===== config.mk =====
export PLATFORM = asap7
export DESIGN_NAME = control_sequencer
export DESIGN_NICKNAME = d
export VERILOG_FILES = /design/src/rtl/control_sequencer_pkg.sv /design/src/rtl/control_sequencer_opcode_class.sv /design/src/rtl/control_sequencer.sv
export SDC_FILE = /design/constraint.sdc
export NUM_CORES = 1
export LEC_CHECK = 0
export BUFFER_PORTS_ARGS = -buffer_cell BUFx2_ASAP7_75t_R
export CAP_MARGIN = 10
export CORE_ASPECT_RATIO = 0.9
export CORE_MARGIN = 1
export CORE_UTILIZATION = 42
export CORNER = TC
export CTS_CLUSTER_SIZE = 12
export DETAILED_ROUTE_END_ITERATION = 6
export PLACE_DENSITY = 0.8
export SLEW_MARGIN = 20
export SYNTH_ARGS = -nofsm -noshare
export SYNTH_HDL_FRONTEND = slang
export SYNTH_HIERARCHICAL = 1
export SYNTH_MINIMUM_KEEP_SIZE = 0
export SYNTH_SLANG_ARGS = --single-unit

===== constraint.sdc =====
# times in ps, capacitances in fF
create_clock -name clock -period 330 [get_ports clock]
set_input_delay 49.5 -clock clock [delete_from_list [all_inputs] [get_ports clock]]
set_output_delay 49.5 -clock clock [all_outputs]
set_load 5 [all_outputs]

===== src/rtl/control_sequencer_pkg.sv =====
// Shared definitions for the hardwired control sequencer: opcodes, state encoding,
// ALU codes and control-vector bit positions.
package control_sequencer_pkg;

    localparam logic [4:0] INC_CODE = 5'b11111;
    localparam logic [4:0] ADD_CODE = 5'b00011;
    localparam logic [4:0] AND_CODE = 5'b00101;
    localparam logic [4:0] OR_CODE  = 5'b00110;

    localparam logic [4:0] OP_LD   = 5'b00000;
    localparam logic [4:0] OP_LDI  = 5'b00001;
    localparam logic [4:0] OP_ST   = 5'b00010;
    localparam logic [4:0] OP_ADD  = 5'b00011;
    localparam logic [4:0] OP_SUB  = 5'b00100;
    localparam logic [4:0] OP_AND  = 5'b00101;
    localparam logic [4:0] OP_OR   = 5'b00110;
    localparam logic [4:0] OP_ADDI = 5'b01100;
    localparam logic [4:0] OP_ANDI = 5'b01101;
    localparam logic [4:0] OP_ORI  = 5'b01110;
    localparam logic [4:0] OP_BR   = 5'b10011;
    localparam logic [4:0] OP_JR   = 5'b10100;
    localparam logic [4:0] OP_IN   = 5'b10110;
    localparam logic [4:0] OP_OUT  = 5'b10111;
    localparam logic [4:0] OP_NOP  = 5'b11010;
    localparam logic [4:0] OP_HALT = 5'b11011;

    typedef enum logic [3:0] {
        S_T0, S_T1, S_T2, S_T3, S_T4, S_T5, S_T6, S_T7, S_HALT
    } state_t;

    typedef enum logic [3:0] {
        C_ALU3, C_IMM, C_LDI, C_LD, C_ST, C_BR, C_JR, C_IN, C_OUT, C_NOP, C_HALT, C_ILL
    } op_class_t;

    // reg_in = {HiIn, LoIn, ZIn, PCIn, MDRIn, MARIn, YIn, OPortIn, IRIn}
    localparam int RI_HI   = 8;
    localparam int RI_LO   = 7;
    localparam int RI_Z    = 6;
    localparam int RI_PC   = 5;
    localparam int RI_MDR  = 4;
    localparam int RI_MAR  = 3;
    localparam int RI_Y    = 2;
    localparam int RI_OPORT = 1;
    localparam int RI_IR   = 0;

    // bus_out = {HiOut, LoOut, ZHiOut, ZLoOut, PCOut, MDROut, IPortOut, COut}
    localparam int BO_HI    = 7;
    localparam int BO_LO    = 6;
    localparam int BO_ZHI   = 5;
    localparam int BO_ZLO   = 4;
    localparam int BO_PC    = 3;
    localparam int BO_MDR   = 2;
    localparam int BO_IPORT = 1;
    localparam int BO_C     = 0;

    // rsel = {Gra, Grb, Grc, RIn, ROut, BAOut}
    localparam int RS_GRA  = 5;
    localparam int RS_GRB  = 4;
    localparam int RS_GRC  = 3;
    localparam int RS_RIN  = 2;
    localparam int RS_ROUT = 1;
    localparam int RS_BA   = 0;

endpackage


===== src/rtl/control_sequencer_opcode_class.sv =====
// Opcode decoder: groups opcodes into execute-sequence classes and picks the ALU code
// used by that sequence's arithmetic step.
module control_sequencer_opcode_class
    import control_sequencer_pkg::*;
(
    input  logic [4:0] i_opcode,
    output op_class_t  o_class,
    output logic [4:0] o_alu_code
);

    always_comb begin
        o_class    = C_ILL;
        o_alu_code = 5'b00000;
        case (i_opcode)
            OP_ADD, OP_SUB, OP_AND, OP_OR: begin
                o_class    = C_ALU3;
                o_alu_code = i_opcode;
            end
            OP_ADDI: begin o_class = C_IMM; o_alu_code = ADD_CODE; end
            OP_ANDI: begin o_class = C_IMM; o_alu_code = AND_CODE; end
            OP_ORI:  begin o_class = C_IMM; o_alu_code = OR_CODE;  end
            OP_LDI:  begin o_class = C_LDI; o_alu_code = ADD_CODE; end
            OP_LD:   begin o_class = C_LD;  o_alu_code = ADD_CODE; end
            OP_ST:   begin o_class = C_ST;  o_alu_code = ADD_CODE; end
            OP_BR:   begin o_class = C_BR;  o_alu_code = ADD_CODE; end
            OP_JR:   o_class = C_JR;
            OP_IN:   o_class = C_IN;
            OP_OUT:  o_class = C_OUT;
            OP_NOP:  o_class = C_NOP;
            OP_HALT: o_class = C_HALT;
            default: o_class = C_ILL;
        endcase
    end

endmodule


===== src/rtl/control_sequencer.sv =====
// Hardwired Moore control unit: three-step fetch, opcode decode in T3, then the
// per-class execute sequence. Outputs decode from the state register and IR.
module control_sequencer
    import control_sequencer_pkg::*;
(
    input  logic        clock,
    input  logic        clear,
    input  logic [31:0] ir,
    input  logic        con_ff,
    output logic [8:0]  reg_in,
    output logic [7:0]  bus_out,
    output logic [5:0]  rsel,
    output logic        conin,
    output logic        memread,
    output logic        memwrite,
    output logic [4:0]  alu_code,
    output logic        run,
    output logic        illegal
);

    state_t    r_state;
    state_t    w_next;
    op_class_t w_class;
    logic [4:0] w_alu;
    logic      w_unused_ir;

    assign w_unused_ir = ^ir[26:0];

    control_sequencer_opcode_class u_opcode_class (
        .i_opcode   (ir[31:27]),
        .o_class    (w_class),
        .o_alu_code (w_alu)
    );

    always_ff @(posedge clock or negedge clear) begin
        if (!clear) r_state <= S_T0;
        else        r_state <= w_next;
    end

    always_comb begin
        w_next = S_T0;
        case (r_state)
            S_T0: w_next = S_T1;
            S_T1: w_next = S_T2;
            S_T2: w_next = S_T3;
            S_T3: begin
                case (w_class)
                    C_ALU3, C_IMM, C_LDI, C_LD, C_ST, C_BR: w_next = S_T4;
                    C_HALT:                                 w_next = S_HALT;
                    default:                                w_next = S_T0;
                endcase
            end
            S_T4: w_next = S_T5;
            S_T5: w_next = (w_class == C_LD || w_class == C_ST || w_class == C_BR) ? S_T6 : S_T0;
            S_T6: w_next = (w_class == C_LD || w_class == C_ST) ? S_T7 : S_T0;
            S_T7: w_next = S_T0;
            S_HALT: w_next = S_HALT;
            default: w_next = S_T0;
        endcase
    end

    always_comb begin
        reg_in   = '0;
        bus_out  = '0;
        rsel     = '0;
        conin    = 1'b0;
        memread  = 1'b0;
        memwrite = 1'b0;
        alu_code = 5'b00000;
        run      = 1'b1;
        illegal  = 1'b0;
        case (r_state)
            S_T0: begin
                bus_out[BO_PC] = 1'b1;
                reg_in[RI_MAR] = 1'b1;
                reg_in[RI_Z]   = 1'b1;
                alu_code       = INC_CODE;
            end
            S_T1: begin
                bus_out[BO_ZLO] = 1'b1;
                reg_in[RI_PC]   = 1'b1;
                reg_in[RI_MDR]  = 1'b1;
                memread         = 1'b1;
            end
            S_T2: begin
                bus_out[BO_MDR] = 1'b1;
                reg_in[RI_IR]   = 1'b1;
            end
            S_T3: begin
                case (w_class)
                    C_ALU3, C_IMM: begin
                        rsel[RS_GRB] = 1'b1; rsel[RS_ROUT] = 1'b1; reg_in[RI_Y] = 1'b1;
                    end
                    C_LDI, C_LD, C_ST: begin
                        rsel[RS_GRB] = 1'b1; rsel[RS_BA] = 1'b1; reg_in[RI_Y] = 1'b1;
                    end
                    C_BR: begin
                        rsel[RS_GRA] = 1'b1; rsel[RS_ROUT] = 1'b1; conin = 1'b1;
                    end
                    C_JR: begin
                        rsel[RS_GRA] = 1'b1; rsel[RS_ROUT] = 1'b1; reg_in[RI_PC] = 1'b1;
                    end
                    C_IN: begin
                        bus_out[BO_IPORT] = 1'b1; rsel[RS_GRA] = 1'b1; rsel[RS_RIN] = 1'b1;
                    end
                    C_OUT: begin
                        rsel[RS_GRA] = 1'b1; rsel[RS_ROUT] = 1'b1; reg_in[RI_OPORT] = 1'b1;
                    end
                    C_ILL:   illegal = 1'b1;
                    default: ;
                endcase
            end
            S_T4: begin
                case (w_class)
                    C_ALU3: begin
                        rsel[RS_GRC] = 1'b1; rsel[RS_ROUT] = 1'b1;
                        reg_in[RI_Z] = 1'b1; alu_code = w_alu;
                    end
                    C_IMM, C_LDI, C_LD, C_ST: begin
                        bus_out[BO_C] = 1'b1; reg_in[RI_Z] = 1'b1; alu_code = w_alu;
                    end
                    C_BR: begin
                        bus_out[BO_PC] = 1'b1; reg_in[RI_Y] = 1'b1;
                    end
                    default: ;
                endcase
            end
            S_T5: begin
                case (w_class)
                    C_ALU3, C_IMM, C_LDI: begin
                        bus_out[BO_ZLO] = 1'b1; rsel[RS_GRA] = 1'b1; rsel[RS_RIN] = 1'b1;
                    end
                    C_LD, C_ST: begin
                        bus_out[BO_ZLO] = 1'b1; reg_in[RI_MAR] = 1'b1;
                    end
                    C_BR: begin
                        bus_out[BO_C] = 1'b1; reg_in[RI_Z] = 1'b1; alu_code = w_alu;
                    end
                    default: ;
                endcase
            end
            S_T6: begin
                case (w_class)
                    C_LD: begin
                        memread = 1'b1; reg_in[RI_MDR] = 1'b1;
                    end
                    C_ST: begin
                        rsel[RS_GRA] = 1'b1; rsel[RS_ROUT] = 1'b1; reg_in[RI_MDR] = 1'b1;
                    end
                    // Branch taken only when the condition latched in T3 is true
                    C_BR: begin
                        bus_out[BO_ZLO] = con_ff; reg_in[RI_PC] = con_ff;
                    end
                    default: ;
                endcase
            end
            S_T7: begin
                case (w_class)
                    C_LD: begin
                        bus_out[BO_MDR] = 1'b1; rsel[RS_GRA] = 1'b1; rsel[RS_RIN] = 1'b1;
                    end
                    C_ST:    memwrite = 1'b1;
                    default: ;
                endcase
            end
            S_HALT:  run = 1'b0;
            default: ;
        endcase
        // Reset gates every strobe immediately so no partial write slips out
        if (!clear) begin
            reg_in   = '0;
            bus_out  = '0;
            rsel     = '0;
            conin    = 1'b0;
            memread  = 1'b0;
            memwrite = 1'b0;
            alu_code = 5'b00000;
            run      = 1'b1;
            illegal  = 1'b0;
        end
    end

endmodule

==> Word-level counts from Yosys, hierarchy flattened <==
Index checks and enable logic that the tools add are counted.
{ "totals": {"out_inout_bits": 33, "in_bits": 35, "ff_bits": 4, "word_cells": 107} }
{ "op_classes": {"n_eq_ne": 33, "n_reduce_logical": 16, "mux": 57} }
{ "op_table": {"columns": ["operator", "count"], "rows": [
  ["$pmux 4 s11", 1],
  ["$eq 4x3->1 const B", 8],
  ["$pmux 4 s8", 1],
  ["$mux 1", 31],
  ["$eq 5x5->1 const B", 6],
  ["$mux 5", 4],
  ["$pmux 5 s4", 1],
  ["$eq 4x2->1 const B", 4],
  ["$eq 4x4->1 const B", 4],
  ["$eq 5x3->1 const B", 3],
  ["$eq 5x4->1 const B", 3],
  ["$pmux 1 s3", 5],
  ["$pmux 5 s3", 1],
  ["$reduce_or 5->1", 3],
  ["$pmux 1 s2", 7],
  ["$reduce_or 4->1", 3],
  ["$eq 5x2->1 const B", 2],
  ["$reduce_or 3->1", 3],
  ["$eq 4x1->1 const B", 2],
  ["$logic_not 4->1", 2],
  ["$pmux 4 s2", 1],
  ["$mux 7", 1],
  ["$mux 3", 2],
  ["$mux 6", 1],
  ["6 further kinds", 7]
]} }

==> Logic depth before layout (Yosys ltp) <==
Gate-level depths: netlist of the first run.
{ "depth": {"word_depth": 8, "mapped_depth": 11, "ltp_nobuf": 9} }

==> Modules after synthesis <==
The synthesis of the first run kept the hierarchy.
{ "by_module_without_submodules": {"columns": ["mod", "n_inst", "seq_area_each_um2", "cells_per_inst", "area_per_inst_um2"], "rows": [
  ["control_sequencer", 1, 1.516, 105, 11.635],
  ["control_sequencer_opcode_class", 1, 0.000, 44, 4.389]
]} }

==> Worst setup path before layout of the first run <==
No wires, ideal clock.
{ "synth_timing": {"kind": "input-to-output", "start": "input ir[27]", "end": "output reg_in[5]", "path_buffers": 2, "cell_stages": 11, "t_required_ps": 280.5, "arrival_time_ps": 296.0, "setup_slack_ps": -15.5, "cell_sequence": "BUFx6f NOR2x2 NAND2x1 OA211x2 OA21x2 BUFx6f INVx2 AND4x2 AND3x1 OA21x2 OR2x2"} }
{ "synth_between": {"elab_chain_len": 7, "elab_cells_between_ends": 25, "cone_classes": "eq/ne (17); mux (5); reduce/logical (3)"} }
{ "synth_lines": {"columns": ["element", "line", "source"], "rows": [
  ["from (decl)", "control_sequencer.sv:8", "input logic [31:0] ir,"],
  ["$eq 5x2->1, or another cell as far along", "control_sequencer_opcode_class.sv:14", "case (i_opcode)"],
  ["$reduce_or 4->1 / $reduce_or 3->1 (equally long branches)", null, null],
  ["$pmux 4 s11 (*)", "control_sequencer_opcode_class.sv:14", null],
  ["net w_class[1]", "control_sequencer.sv:23", "op_class_t w_class;"],
  ["$eq 4x3->1 (on tied branches)", "control_sequencer.sv:143, control_sequencer.sv:90", null],
  ["$mux 1 (on tied branches)", "control_sequencer.sv:143, control_sequencer.sv:90", null],
  ["$pmux 1 s3 (*)", "control_sequencer.sv:72", "case (r_state)"],
  ["$mux 7 (*)", "control_sequencer.sv:170", "if (!clear) begin"],
  ["to (decl)", "control_sequencer.sv:10", "output logic [8:0] reg_in,"]
]} }
The timed path passes the listed nets; every way through them passes the cells marked *.

==> Worst setup path in the final report of the first run <==
{ "layout_timing": {"start": "input ir[29]", "end": "output reg_in[5]"} }
The elaborated chain is that of the path after synthesis.

==> impl_metrics.ini, run 1 <==
[global_route]
grt_use_total = 0.0747
grt_max_degree = 12
grt_pass1_wl_um = 636
gr-total-overflow = 0
grt_pass1_vias = 1437

[sta]
slew-limit-headroom = 0.796
timing.final.ws_setup_ps = -27.4
rsz0062_at_grt = yes
hold_viol_final = 0
max_slew.worst_pin.slew_ps = 65.4
fin_crit_sh = 1.08
skew_ps = 1.24
setup_violations = 17
slew_viol_final = 0
setup_tns_ps = -282
period_needed_ps = 357
clock.fmax_mhz = 2800

[place]
place_ws_ps = -59.5
place_inst = 247
portBuffers = 35
post-dp-hpwl_um = 304
gp_congestion = 0.508

[final_layout]
top_register = r_state
reg_top3 = r_state x4
n_antenna_cell = 0
stdcell_count = 257
drive_gt1_frac = 0.642
area_growth_syn_to_layout_pct = 51.9
largest_reg_flops = 4
nNetsFinal = 252

[route]
num_vias = 1539
first_pass_iters = 2
routedWlPerCell_um = 1.56
drc = 0
viasPerCell = 5.99
ant_nets = 0
drt_first_iter_violations = 14
drt-total-wl_um = 400

[logic_synthesis]
syn-cell-area_um2 = 16.0
synth_top_cell_by_area = DFFASRHQNx1
ys_types = 39
ys_ff_latch = 4
yosysSeqAreaShare = 0.0946
synth-warning-count = 33
postSynthAreaPerCell_um2 = 0.108
synth_top_area_frac = 0.0946
syn_inst = 149
synthTopCellsByArea = DFFASRHQNx1, AO21x1, AND3x1, OA21x2, AO21x2

[clock_network]
cts_buffer_depth = 2
ctsHoldBuffers = 0
clock_latency_ps = 34
clkTransAtPathRegs_ps = 9
cts_buffers = 3
cts-root-buf = BUFx2
h-tree-depth = 1
cts.sinks = 4
cts_tree = built

[job]
drv_cap = 0

[floorplan]
die-area_um2 = 66.9
coreArea_um2 = 36.7
ios = 68
fp.dieW_um = 8.51
start_util = 0.436
die_y_um = 7.86
rows = 21

[setup_path]
critPathArrivalTime_ps = 308
cp-start-kind = input pin
worstSetupPathType = input pin to output port
path_max_fanout = 6
required_ps = 281
end_kind = output port

[power]
powerDensity_nw_per_um2 = 11000
switching_power_uw = 121
internal-power_uw = 147
power_frac_clock = 0.054
p_leak_nw = 28.3
peakVddDrop_mv = 3.89
swShare = 0.452
p_comb_frac = 0.835
seqPwrFrac = 0.111

[run_status]
violations = negative setup slack
outcome = complete, but fails checks

[worst_hold_path]
min_path_type = input pin to async pin
==> final cells by class <==
class / count / area [um^2]
clock buffers: 3 / 0.219
inverters: 15 / 0.816
multi-input cells: 110 / 12.0
fillers: 190 / 12.4
well taps: 42 / 1.22
flip-flops and latches: 4 / 1.52
repair buffers: 72 / 8.05
tie cells: 11 / 0.481
==> final timing paths <==
kind / to / slack (ps) / start / depth (start not counted)
setup / recovery: reg_in[5] / -27 / ir[29] / 11
hold / removal: r_state[0] / 10 / clear / 1
setup reg to reg: r_state[1] / 118 / r_state[0] / 4
hold reg to reg: r_state[0] / 89 / r_state[3] / 2
max in group asynchronous: r_state[1] / 275 / clear / 2
min in group clock: r_state[0] / 89 / r_state[3] / 2
==> power groups by stage <==
stage | Sequential [mW] | Clock [mW] | Combinational (mW)
4_1_cts | 0.0295 | 0.0146 | 0.219
5_1_grt | 0.0302 | 0.0158 | 0.231
3_5_place_dp | 0.0296 | 0 | 0.196
3_3_place_gp | 0.0297 | 0 | 0.195
2_1_floorplan | 0.0277 | 0 | 0.167
6_report | 0.0296 | 0.0145 | 0.223
==> critical path, cell delays in order <==
cell and delay [ps]:
BUFx12f 15, BUFx6f 17, INVx5 7, AND3x1 27
OA21x2 22, OA21x2 30, AND4x2 46, AND3x1 28
OA21x2 24, OR2x6 22, BUFx6f 18
==> logic make-up after synthesis <==
logic type,count (synthesis),share of synthesized area
compound gates,44,0.285
xor+xnor,3,0.0318
buf+inv,32,0.167
flops,4,0.0946
other cells,3,0.00819
simple gates,63,0.413
==> synthesized netlist by cell type <==
cell,count
NAND2x1,3
OR2x2,7
AND3x4,2
NOR2x2,2
BUFx6f,6
AO22x1,1
XNOR2x1,1
AO21x2,9
XOR2x2,1
OR2x6,1
INVx2,2
AND2x2,8
AND3x1,13
INVx1,12
BUFx4f,1
TIELOx1,2
BUFx2,7
DFFASRHQNx1,4
AND3x2,3
AO32x1,2
AO21x1,15
OA21x2,11
OA211x2,2
AND4x1,7
AO221x2,2
XOR2x1,1
TIEHIx1,1
AND4x2,3
AND5x2,1
OR3x1,1
BUFx3,2
OR2x4,1
INVx5,1
AND2x4,2
NOR2x1,6
AOI22x1,1
BUFx12f,1
AND5x1,3
AO22x2,1
==> placed cells by master (no fill, tap or decap), types with 2 or more instances in the layout <==
master / instances
BUFx2: 16
OA211x2: 2
BUFx6f: 24
INVx1: 9
AND5x1: 3
AO21x2: 9
AND4x2: 3
OR2x2: 5
AND2x4: 2
NAND2x1: 3
OR2x6: 3
AND3x2: 2
AND2x2: 8
INVx2: 3
AND4x1: 7
TIELOx1: 7
AND3x4: 3
INVx3: 2
TIEHIx1: 4
NOR2x1: 5
AO221x2: 2
NOR2x2: 3
AND3x1: 13
AO32x1: 2
DFFASRHQNx1: 4
AO21x1: 15
BUFx12f: 3
BUFx3: 31
OA21x2: 11
==> through the flow <==
step           utilization  total power, mW  hold WS (ps)  instance area [um^2]
3_3_place_gp         0.579            0.225          46.6                  21.3
2_1_floorplan            -            0.195          28.3                  16.8
6_report             0.662            0.267          10.2                  24.3
5_1_grt              0.662            0.277          9.32                  24.3
3_5_place_dp         0.579            0.225          46.4                  21.3
4_1_cts              0.644            0.263          9.86                  23.6
==> metal layers <==
layer	track usage	vias to the layer above	wire, um
M7	0	-	0
M3	0.152	116	191
M6	0	0	0
M5	0.0217	0	15
M4	0.0303	21	57
M1	-	638	-
M2	0.161	764	135
==> what timing repair did <==
action	in CTS	in global routing
setup endpoints to repair	22	18
setup buffers	4	3
pin swaps	22	12
resized for setup	58	14
gates cloned	1	0
Power figures use the tool's default switching activity.
==> inputs of run 2 (changes only) <==
--- a/config.mk
+++ b/config.mk
@@ -14,6 +14,7 @@
 export CTS_CLUSTER_SIZE = 12
 export DETAILED_ROUTE_END_ITERATION = 6
 export PLACE_DENSITY = 0.8
+export SKIP_CTS_REPAIR_TIMING = 1
 export SLEW_MARGIN = 20
 export SYNTH_ARGS = -nofsm -noshare
 export SYNTH_HDL_FRONTEND = slang
==> run 2 against run 1 <==
Net effect:
- the run still ends with negative setup slack unresolved
- cell count grew 0.78%
- sequential share of layout area down 0.074 points
- clock power about the same
- critical path depth shrank 1
- die area unchanged
- worst hold slack better by 0.069 ps
- first-iteration DRC count shrank 71%
- core utilization up 0.79 points
- routed wire length up 3.3%
- sequential cell count did not move
- global-route usage is 0.53 points lower
- largest cell class unchanged
==> impl_metrics.ini, run 2 (synthesis gave the netlist of run 1 again) <==
[sta]
rsz0062_at_grt = yes
hold_viol_final = 0
clock.fmax_mhz = 2750
slew_viol_final = 0
fin_crit_sh = 1.10
period_needed_ps = 364
setup_violations = 17
skew_ps = 1.37
max_slew.worst_pin.slew_ps = 65.4
timing.final.ws_setup_ps = -33.8
slew-limit-headroom = 0.796

[worst_hold_path]
min_path_type = input pin to async pin

[final_layout]
fillCellCount = 205
stdcell_count = 259
top_register = r_state
area_growth_syn_to_layout_pct = 53.7
largest_reg_flops = 4
reg_top3 = r_state x4
drive_gt1_frac = 0.650
nNetsFinal = 254
layout_commonest_cell = BUFx3
post-route-util = 0.670
final_cell_mix = BUFx3, BUFx6f, BUFx2
n_antenna_cell = 0

[setup_path]
path_max_fanout = 5
r2r_cells = 4
critPathArrivalTime_ps = 314
worstSetupPathType = input pin to output port
rrSetupSlack_ps = 118
r2r-end = r_state[1]
end_kind = output port
r2r_start = r_state[0]
cp-start-kind = input pin
required_ps = 281

[floorplan]
die_y_um = 7.86
fp.dieW_um = 8.51
ios = 68
start_util = 0.436
coreArea_um2 = 36.7
die-area_um2 = 66.9
rows = 21

[global_route]
grt_pass1_vias = 1398
gr-total-overflow = 0
grt_max_degree = 12
grt_use_total = 0.0694
grt_pass1_wl_um = 599

[place]
place_ws_ps = -59.5
gp_congestion = 0.508
place_inst = 247
post-dp-hpwl_um = 304
portBuffers = 35

[clock_network]
cts.sinks = 4
clock_latency_ps = 34
cts-root-buf = BUFx2
cts_buffer_depth = 2
cts_buffers = 3
h-tree-depth = 1
clkTransAtPathRegs_ps = 9
cts_tree = built

[route]
routedWlPerCell_um = 1.59
drt_first_iter_violations = 4
drc = 0
drt-total-wl_um = 413
viasPerCell = 6.14
ant_nets = 0
num_vias = 1589
first_pass_iters = 2

[power]
powerDensity_nw_per_um2 = 10900
p_comb_frac = 0.835
seqPwrFrac = 0.110
power_frac_clock = 0.054
peakVddDrop_mv = 3.94
swShare = 0.455
p_leak_nw = 28.7
switching_power_uw = 122
internal-power_uw = 146

[run_status]
violations = negative setup slack
outcome = complete, but fails checks

[job]
drv_cap = 0
[run 2: power groups by stage]
stage	registers (mW)	logic, mW	clock network, mW
6_report	0.0296	0.224	0.0146
5_1_grt	0.0302	0.232	0.0158
4_1_cts	0.0295	0.196	0.0146
3_5_place_dp	0.0296	0.196	0
3_3_place_gp	0.0297	0.195	0
2_1_floorplan	0.0277	0.167	0
[run 2: worst max path at each step]
stage / startpoint / endpoint / slack (ps) / cells after the start
2_1_floorplan: ir[29] / bus_out[4] / -13 / 11
3_3_place_gp: ir[29] / rsel[1] / -56 / 10
3_5_place_dp: ir[29] / rsel[1] / -60 / 10
4_1_cts: ir[29] / rsel[1] / -60 / 10
5_1_grt: ir[29] / reg_in[5] / -40 / 10
6_report: ir[29] / reg_in[5] / -34 / 10
[run 2: final cells by class]
| type | count | area (um^2) | area share |
|---|---|---|---|
| Multi-Input combinational cell | 110 | 12.1 | 0.493 |
| Tie cell | 11 | 0.481 | 0.0195 |
| Clock buffer | 3 | 0.219 | 0.00888 |
| Tap cell | 42 | 1.22 | 0.0497 |
| Inverter | 15 | 0.816 | 0.0332 |
| Sequential cell | 4 | 1.52 | 0.0616 |
| Timing Repair Buffer | 74 | 8.22 | 0.334 |
[run 2: layer usage]
metal / vias to the layer above / share of wire / GRT usage / wire length, um
M7: - / 0 / 0 / 0
M4: 21 / 0.12 / 0.0296 / 49
M1: 643 / - / - / -
M2: 820 / 0.35 / 0.157 / 144
M5: 0 / 0.039 / 0.0244 / 16
M3: 105 / 0.49 / 0.131 / 202
M6: 0 / 0 / 0 / 0
[run 2: worst max-delay path, stage by stage]
cell and delay, ps:
BUFx12f 15, XOR2x1 23, AO32x1 31, AOI22x1 31, BUFx3 28, AND4x2 43
AND3x1 28, OA21x2 24, OR2x6 22, BUFx6f 18
[run 2: per-stage QoR]
| stage | setup TNS [ps] | hold WS, ps | power (mW) | area (um^2) |
|---|---|---|---|---|
| finish | -328 | 10.3 | 0.269 | 24.6 |
| CTS | -916 | 9.86 | 0.240 | 21.5 |
| global placement | -898 | 46.6 | 0.225 | 21.3 |
| detailed placement | -951 | 46.4 | 0.225 | 21.3 |
| floorplan | -53.4 | 28.3 | 0.195 | 16.8 |
| global route | -437 | 9.32 | 0.278 | 24.6 |
==> inputs of run 3 (changes only) <==
==> constraint.sdc (replaced) <==
# times in ps, capacitances in fF
create_clock -name clock -period 330 [get_ports clock]
set_input_delay 16.5 -clock clock [delete_from_list [all_inputs] [get_ports clock]]
set_output_delay 16.5 -clock clock [all_outputs]
set_load 5 [all_outputs]
==> run 3 against run 2 <==
Net effect:
- the run now ends clean
- clock skew hardly changed
- sequential share of layout area is 1.6 points higher
- cell count is 10% lower
- setup slack better by 46 ps
- sequential cell count stayed put
- via count is 10% lower
- non-clock buffer count is 26 lower
- worst hold slack better by 5.2 ps
- register-to-register slack worse by 14 ps
- power is 15% lower
- combinational power is 18% lower
==> impl_metrics.ini, run 3 (synthesis gave the netlist of run 1 again) <==
[global_route]
grt_pass1_wl_um = 564
grt_use_total = 0.0634
grt_pass1_vias = 1315
grt_max_degree = 14
gr-total-overflow = 0

[final_layout]
drive_gt1_frac = 0.576
n_antenna_cell = 0
final-seq-area_um2 = 1.52
top_register = r_state
reg_top3 = r_state x4
post-route-util = 0.532
largest_reg_flops = 4
multi_input_area_um2 = 11.7
area_growth_syn_to_layout_pct = 21.9
stdcell_count = 233
final_cell_mix = BUFx2, AO21x1, AND3x1
nNetsFinal = 228
fillCellCount = 220
layout_commonest_cell = BUFx2

[sta]
setup_tns_ps = 0
skew_ps = 1.41
fin_crit_sh = 0.964
clock.fmax_mhz = 3140
slew-limit-headroom = 0.689
slew_viol_final = 0
rsz0062_at_grt = no
hold_viol_final = 0
max_slew.worst_pin.slew_ps = 99.4
timing.final.ws_setup_ps = 11.8
setup_violations = 0
period_needed_ps = 318

[setup_path]
r2r_cells = 4
cp-endpoint = rsel[1]
r2r-end = r_state[1]
path_max_fanout = 10
required_ps = 314
r2r_start = r_state[0]
cp-start-kind = input pin
rrSetupSlack_ps = 104
critPathArrivalTime_ps = 302
end_kind = output port
startpoint = ir[30]
worstSetupPathType = input pin to output port

[clock_network]
cts-root-buf = BUFx2
cts_buffers = 3
h-tree-depth = 1
clock_latency_ps = 34
cts.sinks = 4
clkTransAtPathRegs_ps = 9
cts_buffer_depth = 2
cts_tree = built

[route]
first_pass_iters = 2
drc = 0
viasPerCell = 6.13
num_vias = 1428
drt_first_iter_violations = 39
drt-total-wl_um = 344
routedWlPerCell_um = 1.48
ant_nets = 0

[power]
p_comb_frac = 0.800
power_frac_clock = 0.064
internal-power_uw = 115
seqPwrFrac = 0.137
power_uw = 229
p_leak_nw = 18.9
swShare = 0.499
powerDensity_nw_per_um2 = 11700
peakVddDrop_mv = 4.40
switching_power_uw = 114

[run_status]
outcome = completed

[place]
place_ws_ps = 4.09
gp_congestion = 0.491
post-dp-hpwl_um = 278
portBuffers = 35
place_inst = 227

[worst_hold_path]
min_path_type = input pin to async pin

[floorplan]
rows = 21
die-area_um2 = 66.9
die_y_um = 7.86
fp.dieW_um = 8.51
ios = 68
start_util = 0.436
coreArea_um2 = 36.7

[job]
drv_cap = 0
[run 3: cell type report]
class                           count  share of cell area
Clock buffer                        3              0.0112
Inverter                           15              0.0381
Multi-Input combinational cell    110               0.599
Sequential cell                     4              0.0776
Tap cell                           42              0.0627
Tie cell                           11              0.0246
Timing Repair Buffer               48               0.187
[run 3: power by group through the flow]
stage	Clock, mW	Combinational [mW]	Sequential [mW]
finish	0.0146	0.183	0.0313
global route	0.0152	0.190	0.0321
CTS	0.0145	0.183	0.0313
detailed placement	0	0.183	0.0315
global placement	0	0.182	0.0313
floorplan	0	0.162	0.0277
[run 3: how the worst min path moves through the flow]
stage,end,cells past startpoint
after floorplan,r_state[0],0
after global placement,r_state[0],1
after detailed placement,r_state[1],1
after CTS,r_state[0],1
after global routing,r_state[2],3
final,r_state[2],3
[run 3: stage by stage]
| stage | hold WS [ps] | area (um^2) |
|---|---|---|
| 6_report | 15.5 | 19.5 |
| 5_1_grt | 15.3 | 19.5 |
| 4_1_cts | -15.3 | 19.3 |
| 3_5_place_dp | 19.3 | 19.1 |
| 3_3_place_gp | 19.3 | 19.1 |
| 2_1_floorplan | -4.66 | 16.4 |
[run 3: routing by layer]
layer,GRT usage,vias up,wire length (um)
M5,0.00812,0,6
M6,0,0,0
M2,0.160,734,137
M4,0.0238,10,47
M3,0.117,94,153
M7,0,-,0
M1,-,590,-
[run 3: critical path, stage by stage]
cell and delay (ps):
BUFx2 29, XOR2x1 30, AO32x1 36, AOI22x1 36, NOR2x2 26, AND3x2 27
AND3x1 23, OR2x2 25, AO21x2 24, BUFx2 27
